## config.mk

```make
export PLATFORM = ihp-sg13g2
export DESIGN_NAME = com_tpram1ck_ctrl
export DESIGN_NICKNAME = d
export VERILOG_FILES = /design/src/rtl/com_mem_pkg.sv /design/src/rtl/com_mem_init_fsm.sv /design/src/rtl/com_tpram1ck_shell.sv /design/src/rtl/com_tpram1ck_ctrl.sv
export SDC_FILE = /design/constraint.sdc
export NUM_CORES = 2
export LEC_CHECK = 0
export BUFFER_PORTS_ARGS = -buffer_cell sg13g2_buf_4
export CORE_ASPECT_RATIO = 1.2
export CORE_MARGIN = 25
export CORE_UTILIZATION = 45
export DETAILED_ROUTE_END_ITERATION = 12
export HOLD_SLACK_MARGIN = 0.06
export SKIP_LAST_GASP = 1
export SLEW_MARGIN = 20
export SYNTH_ARGS = -nofsm -noshare
export SYNTH_HDL_FRONTEND = slang
export SYNTH_SLANG_ARGS = --single-unit
```

## constraint.sdc

```tcl
create_clock -name clk -period 4.3 [get_ports clk]
set_input_delay 0.43 -clock clk [delete_from_list [all_inputs] [get_ports clk]]
set_output_delay 0.43 -clock clk [all_outputs]
set_load 0.01 [all_outputs]
```

## src/rtl/com_mem_pkg.sv

```systemverilog
// Shared types and helpers for the managed single-clock RAM family.
// Also provides the system-config bus width when the platform does not define it.
`ifndef COM_SYS_W
`define COM_SYS_W 8
`endif

package com_mem_pkg;

  typedef enum logic [1:0] {
    IDLE = 2'd0,
    INIT = 2'd1,
    DONE = 2'd2
  } init_state_e;

  localparam int RD_LAT_1 = 1;
  localparam int RD_LAT_2 = 2;

  // Widest data path the lane helper supports.
  localparam int MAX_W = 256;

  function automatic int lane_w(input int data_w, input int strb_w);
    return data_w / strb_w;
  endfunction

  // Bits set in mask take new_d, the rest keep old_d.
  function automatic logic [MAX_W-1:0] merge_lanes(input logic [MAX_W-1:0] mask,
                                                   input logic [MAX_W-1:0] new_d,
                                                   input logic [MAX_W-1:0] old_d);
    return (mask & new_d) | (~mask & old_d);
  endfunction

endpackage

```

## src/rtl/com_mem_init_fsm.sv

```systemverilog
// Init sequencer: sweeps every address once after reset or on request, then flags the RAM usable.
module com_mem_init_fsm
  import com_mem_pkg::*;
#(
  parameter int  DEPTH   = 64,
  parameter bit  INIT_EN = 1'b1,
  localparam int ADDR_W  = $clog2(DEPTH)
) (
  input  logic              clk,
  input  logic              rst,
  input  logic              init_start_i,
  output logic              init_we_o,
  output logic [ADDR_W-1:0] init_addr_o,
  output logic              init_done_o
);

  localparam logic [ADDR_W-1:0] LAST = ADDR_W'(DEPTH - 1);

  init_state_e       state_q;
  logic [ADDR_W-1:0] cnt_q;
  logic              we_q;
  logic              done_q;

  // NOTE: state is only ever assigned with <= so every register samples the
  // pre-edge values, independent of statement order inside the block.
  always_ff @(posedge clk or posedge rst) begin
    if (rst) begin
      state_q <= IDLE;
      cnt_q   <= '0;
      we_q    <= 1'b0;
      done_q  <= !INIT_EN;
    end else begin
      case (state_q)
        IDLE: begin
          if (INIT_EN) begin
            state_q <= INIT;
            cnt_q   <= '0;
            we_q    <= 1'b1;
          end else begin
            state_q <= DONE;
          end
        end
        INIT: begin
          done_q <= 1'b0;
          if (cnt_q == LAST) begin
            state_q <= DONE;
            we_q    <= 1'b0;
          end else begin
            cnt_q <= cnt_q + 1'b1;
          end
        end
        DONE: begin
          done_q <= 1'b1;
          if (INIT_EN && init_start_i) begin
            state_q <= INIT;
            cnt_q   <= '0;
            we_q    <= 1'b1;
          end
        end
        default: state_q <= IDLE;
      endcase
    end
  end

  assign init_we_o   = we_q;
  assign init_addr_o = cnt_q;
  assign init_done_o = done_q;

endmodule

```

## src/rtl/com_tpram1ck_shell.sv

```systemverilog
// Single-clock two-port RAM storage: one lane-masked write port, one registered read port.
module com_tpram1ck_shell
  import com_mem_pkg::*;
#(
  parameter int DATA_W   = 32,
  parameter int DEPTH    = 64,
  parameter int STRB_W   = 1,
  parameter int MEM_USER = 0,
  localparam int ADDR_W  = $clog2(DEPTH)
) (
  input  logic                  clk,
  input  logic [`COM_SYS_W-1:0] sys_cfg_i,
  input  logic [STRB_W-1:0]     wr_en_i,
  input  logic [ADDR_W-1:0]     wr_addr_i,
  input  logic [DATA_W-1:0]     wr_data_i,
  input  logic                  rd_en_i,
  input  logic [ADDR_W-1:0]     rd_addr_i,
  output logic [DATA_W-1:0]     rd_data_o
);

  localparam int LANE_W = lane_w(DATA_W, STRB_W);

  logic [DATA_W-1:0] mem_q [DEPTH];
  logic [DATA_W-1:0] rd_q;

  // The generic shell has no macro tuning hooks to drive.
  logic unused_cfg;
  assign unused_cfg = ^{sys_cfg_i, 32'(MEM_USER)};

  // NOTE: the array has no reset; contents are defined by the init engine, and a
  // reset on every word would turn the RAM into a flop bank.
  always_ff @(posedge clk) begin
    for (int l = 0; l < STRB_W; l++) begin
      if (wr_en_i[l]) mem_q[wr_addr_i][l*LANE_W +: LANE_W] <= wr_data_i[l*LANE_W +: LANE_W];
    end
    if (rd_en_i) rd_q <= mem_q[rd_addr_i];
  end

  assign rd_data_o = rd_q;

endmodule

```

## src/rtl/com_tpram1ck_ctrl.sv

```systemverilog
// Managed two-port RAM: init engine, 1/2-cycle read latency with valid, per-lane
// same-cycle write forwarding and out-of-range address protection around the shell.
module com_tpram1ck_ctrl
  import com_mem_pkg::*;
#(
  parameter int              DATA_W    = 32,
  parameter int              DEPTH     = 64,
  parameter int              STRB_W    = 1,
  parameter int              MEM_USER  = 0,
  parameter int              RD_LAT    = 1,
  parameter bit              INIT_EN   = 1'b1,
  parameter logic [DATA_W-1:0] INIT_VAL = '0,
  parameter bit              BYPASS_EN = 1'b1,
  localparam int             ADDR_W    = $clog2(DEPTH)
) (
  input  logic                  clk,
  input  logic                  rst,
  input  logic [`COM_SYS_W-1:0] sys_cfg,
  input  logic                  init_start,
  output logic                  init_done,
  input  logic [STRB_W-1:0]     wr_en,
  input  logic [ADDR_W-1:0]     wr_addr,
  input  logic [DATA_W-1:0]     wr_data,
  input  logic                  rd_en,
  input  logic [ADDR_W-1:0]     rd_addr,
  output logic [DATA_W-1:0]     rd_data,
  output logic                  rd_vld
);

  localparam int              LANE_W  = lane_w(DATA_W, STRB_W);
  localparam logic [ADDR_W:0] DEPTH_L = (ADDR_W + 1)'(DEPTH);

  if (DATA_W % STRB_W != 0) begin : g_bad_strb
    $error("DATA_W must be a multiple of STRB_W");
  end
  if (RD_LAT != RD_LAT_1 && RD_LAT != RD_LAT_2) begin : g_bad_lat
    $error("RD_LAT must be 1 or 2");
  end
  if (DATA_W > MAX_W) begin : g_bad_width
    $error("DATA_W exceeds the lane helper width");
  end

  logic              init_we;
  logic [ADDR_W-1:0] init_addr;
  logic              wr_in_rng, rd_in_rng, rd_acc;
  logic [STRB_W-1:0] usr_we, mem_we, fwd_mask_d, fwd_mask_q;
  logic [ADDR_W-1:0] mem_waddr;
  logic [DATA_W-1:0] mem_wdata, mem_rdata, fwd_data_q, fwd_bits, rd_mux;
  logic              vld1_q, oor_q;

  com_mem_init_fsm #(.DEPTH(DEPTH), .INIT_EN(INIT_EN)) u_init (
    .clk         (clk),
    .rst         (rst),
    .init_start_i(init_start),
    .init_we_o   (init_we),
    .init_addr_o (init_addr),
    .init_done_o (init_done)
  );

  assign wr_in_rng = {1'b0, wr_addr} < DEPTH_L;
  assign rd_in_rng = {1'b0, rd_addr} < DEPTH_L;

  // User traffic is dropped until the RAM is usable; init sweeps win the write port.
  assign usr_we    = (init_done && wr_in_rng && !init_we) ? wr_en : '0;
  assign rd_acc    = rd_en && init_done;
  assign mem_we    = init_we ? '1 : usr_we;
  assign mem_waddr = init_we ? init_addr : wr_addr;
  assign mem_wdata = init_we ? INIT_VAL : wr_data;

  com_tpram1ck_shell #(
    .DATA_W(DATA_W), .DEPTH(DEPTH), .STRB_W(STRB_W), .MEM_USER(MEM_USER)
  ) u_shell (
    .clk      (clk),
    .sys_cfg_i(sys_cfg),
    .wr_en_i  (mem_we),
    .wr_addr_i(mem_waddr),
    .wr_data_i(mem_wdata),
    .rd_en_i  (rd_acc && rd_in_rng),
    .rd_addr_i(rd_addr),
    .rd_data_o(mem_rdata)
  );

  // The shell returns pre-write data on a collision; remember which lanes to patch.
  assign fwd_mask_d = (BYPASS_EN && rd_addr == wr_addr) ? usr_we : '0;

  always_ff @(posedge clk or posedge rst) begin
    if (rst) begin
      vld1_q     <= 1'b0;
      oor_q      <= 1'b0;
      fwd_mask_q <= '0;
      fwd_data_q <= '0;
    end else begin
      vld1_q <= rd_acc;
      if (rd_acc) begin
        oor_q      <= !rd_in_rng;
        fwd_mask_q <= fwd_mask_d;
        fwd_data_q <= wr_data;
      end
    end
  end

  for (genvar l = 0; l < STRB_W; l++) begin : g_lane
    assign fwd_bits[l*LANE_W +: LANE_W] = {LANE_W{fwd_mask_q[l]}};
  end

  assign rd_mux = oor_q ? '0
                : DATA_W'(merge_lanes(MAX_W'(fwd_bits), MAX_W'(fwd_data_q), MAX_W'(mem_rdata)));

  if (RD_LAT == RD_LAT_1) begin : g_lat1
    logic [DATA_W-1:0] hold_q;
    always_ff @(posedge clk or posedge rst) begin
      if (rst)         hold_q <= '0;
      else if (vld1_q) hold_q <= rd_mux;
    end
    assign rd_data = vld1_q ? rd_mux : hold_q;
    assign rd_vld  = vld1_q;
  end else begin : g_lat2
    logic [DATA_W-1:0] out_q;
    logic              vld2_q;
    always_ff @(posedge clk or posedge rst) begin
      if (rst) begin
        out_q  <= '0;
        vld2_q <= 1'b0;
      end else begin
        vld2_q <= vld1_q;
        if (vld1_q) out_q <= rd_mux;
      end
    end
    assign rd_data = out_q;
    assign rd_vld  = vld2_q;
  end

`ifndef SYNTHESIS
  always @(posedge clk) begin
    if (!rst && init_done) begin
      assert (!(|wr_en) || wr_in_rng) else $warning("write address %0d beyond DEPTH", wr_addr);
      assert (!rd_en || rd_in_rng) else $warning("read address %0d beyond DEPTH", rd_addr);
    end
  end
`endif

endmodule

```

==> impl_metrics.toml <==
[sta]
tightestPinTransition_ns = 0.9417
rsz0062_at_grt = "false"
maxSlewViolCount = 0
timing_hold_violations_final = 0
tns_ns = 0
timing.final.crit_period_ns = 2.774
drv_fanout = 1
slew_headroom_pct = 62.44
max_freq_mhz = 360.5
fin_skew_ns = 0.01657
fin_crit_sh_pct = 64.51
setup_viol = 0

[power_and_ir_drop]
powerDensity_nw_per_um2 = 222.5
leakage_nw = 14790
vdd_drop_max_v = 0.01550

[finish]
fin_area_um2 = 216500
drive_above_1_share_pct = 12.33
area_growth_pct = 11.12
final_net_count = 11590

[cts]
cts_sinks = 2156
insertion_delay_ns = 0.44
h-tree-depth = 6
cts_buffers = 343
cts-root-buf = "buf_16"
clockBufferDepth = 4
cts_tree = "done"
cts_resized = 0
clk_pin_slew_worst_paths_ns = 0.02

[detailed_routing]
drt-metal2-wl_mm = 218.3
wl_metal3_mm = 176.3
wl_per_cell_um = 35.71
detailroute.via_count = 72889
routed_wl_mm = 413.9
drtAntennaViolNets = 0
first_iter_violations = 4712
first_pass_iters = 5
highest_layer = "Metal5"
via_per_inst = 6.289
drc = 0
wl_metal4_mm = 19.02

[die]
nWellTaps = 0
die_width_um = 650.7
die_h_um = 770.9
io_pins = 91
core_um2 = 430900
floorplan.rows = 190
die_area_um2 = 501600
start_util_pct = 45.22

[yosys]
synth.distinct_cells = 41
netlist_area_um2 = 194900
ys_ff_latch = 2156
ys.flop_type = "dfrbpq_1"
yosys_warnings = 1
syn_inst = 8666
syn-mean-instance-area_um2 = 22.49
yosysSeqAreaShare_pct = 54.20

[global_route]
antenna_found_initial = 10
grt_max_degree = 9
grt_pass1_vias = 72374
grt.total_usage_pct = 10.27
grt_first_pass_wirelength_mm = 596.3
overflow = 0

[run_status]
violations = "max-fanout violations"
status = "finished with violations"

[critical_path]
worst_ep_arrival_time_ns = 3.06
r2r_end = "u_shell.mem_q[63][27]"
startpoint_type = "register"
path_class = "register to register"
reg2reg_slack_ns = 1.53
path_max_fanout = 8
worstPathRequired_ns = 4.59
r2r_start = "u_init.init_we_o"
worst_setup_path_end_kind = "register"
reg2regPathDepth = 8

[placed_design]
numPortBuffers = 82
hpwl_mm = 321.2
dpl_cell_area_um2 = 198100
place.gp.congestion = 0.5157

[worst_hold_path]
hold-path-endpoint = "u_init.init_we_o"
holdCritPathClass = "input port to register"
holdPathStages = 3
holdCritStartpoint = "init_start"

[flow_run]
drv_cap = 0
## cell usage in the layout, fill, tap and decap left out, types with 11 or more instances in the layout
cell type and instances:
a22oi_1 41, nand2b_1 79, tiehi 2080, a21oi_1 86, dlygate4sd3_1 32, buf_1 1197, buf_2 49, nor2_1 109
nand2_1 1328, inv_1 12, a221oi_1 31, mux4_1 560, nand3b_1 11, buf_4 93, mux2_1 75, dfrbpq_1 2156
o21ai_1 2194, nor2b_1 45, nand3_1 37, nor3_1 29, and2_1 19, nand2_2 870, buf_16 393
## cell type report
cell class,instances,area (µm²)
sequential,2156,105600
antenna,7,38.10
clock inverter,1,10.89
timing repair buffer,1373,11050
tie,2080,15100
inverter,20,141.5
multi-input combinational,5559,66760
fill,23220,214400
clock buffer,393,17830
## worst max-delay path: stages, from the launching register on
cell and delay (ns):
dfrbpq_1 0.26, buf_1 0.20, and2_1 0.13, a22oi_1 0.20, nor2_1 0.64, nand2_2 0.51, buf_1 0.26, buf_1 0.27
o21ai_1 0.15
## sequential cells by signal, summed over array words and instances (netlist names)
name and cells:
fwd_data_q 32, u_init.init_we_o 1, u_shell.rd_data_o 32, rd_vld 1
u_init.init_done_o 1, u_init.state_q 2, u_shell.mem_q 2048, u_init.init_addr_o 6
fwd_mask_q 1, g_lat1.hold_q 32
## per-layer routing
metal | track usage [%] | vias to the layer above
Metal1 | - | 36155
Metal2 | 25.59 | 34853
Metal3 | 15.85 | 1865
Metal4 | 0.5203 | 16
Metal5 | 0.02001 | -
## synth_stat cells (2+ instances only)
library cell | count | area share (%)
a21o_1 | 2 | 0.013
a21oi_1 | 86 | 0.40
a221oi_1 | 31 | 0.23
a22oi_1 | 41 | 0.23
and2_1 | 19 | 0.088
and2_2 | 4 | 0.022
buf_1 | 81 | 0.30
buf_16 | 281 | 6.5
buf_2 | 229 | 1.1
buf_4 | 117 | 0.87
buf_8 | 222 | 2.7
dfrbpq_1 | 2156 | 54
inv_1 | 12 | 0.034
inv_2 | 3 | 0.011
inv_4 | 5 | 0.028
mux2_1 | 75 | 0.70
mux4_1 | 560 | 11
nand2_1 | 1328 | 4.9
nand2_2 | 870 | 4.9
nand2b_1 | 79 | 0.37
nand3_1 | 37 | 0.17
nand3b_1 | 11 | 0.072
nand4_1 | 8 | 0.045
nor2_1 | 109 | 0.41
nor2_2 | 3 | 0.017
nor2b_1 | 45 | 0.21
nor3_1 | 29 | 0.14
nor4_1 | 5 | 0.028
o21ai_1 | 2194 | 10
or2_1 | 7 | 0.033
xnor2_1 | 4 | 0.030
xor2_1 | 4 | 0.030
## report_power, final
part | internal [W] | switching (W)
Sequential | 0.0272 | 0.00000155
Combinational | 0.000642 | 0.000628
Clock | 0.0133 | 0.00644
Total | 0.0411 | 0.00707
## stage by stage
stage	util [%]	power (W)	hold slack, ns	worst slack [ns]	cells
after floorplan	-	0.02843	0.2618	2.341	10745
after global placement	45.98	0.02860	0.2699	1.306	11156
after detailed placement	45.98	0.02860	0.2738	1.311	11156
after CTS	50.24	0.04810	0.06581	1.524	11582
after global routing	50.25	0.04895	0.08246	1.337	11588
final	50.25	0.04817	0.2440	1.526	11589
## how the worst max path moves through the flow
stage / slack (ns) / depth (start not counted) / start / end
global route: 1.34 / 10 / u_init.init_we_o / u_shell.mem_q[6][14]
finish: 1.53 / 8 / u_init.init_we_o / u_shell.mem_q[63][27]
CTS: 1.52 / 9 / u_init.init_we_o / u_shell.mem_q[1][10]
detailed placement: 1.31 / 10 / rd_addr[0] / u_shell.rd_data_o[6]
floorplan: 2.34 / 1 / rst / fwd_data_q[0]
global placement: 1.31 / 10 / rd_addr[0] / u_shell.rd_data_o[6]
## logic make-up (layout without fill, tap and decap cells)
kind of cell / Yosys count / count (layout) / synth area share, %
flops: 2156 / 2156 / 54.20
other cells: 1 / 2087 / 0.003724
xor+xnor: 8 / 8 / 0.05959
compound gates: 2355 / 2355 / 11.09
buf+inv: 950 / 1787 / 11.54
simple gates: 2561 / 2561 / 11.46
mux: 635 / 635 / 11.65
## what timing repair did
action                     4_1_cts  5_1_grt
hold endpoints to repair        32        0
setup endpoints to repair        0        0
setup buffers                    0        0
hold buffers                    32        0
No activity file was read; power rests on OpenSTA's default activity.
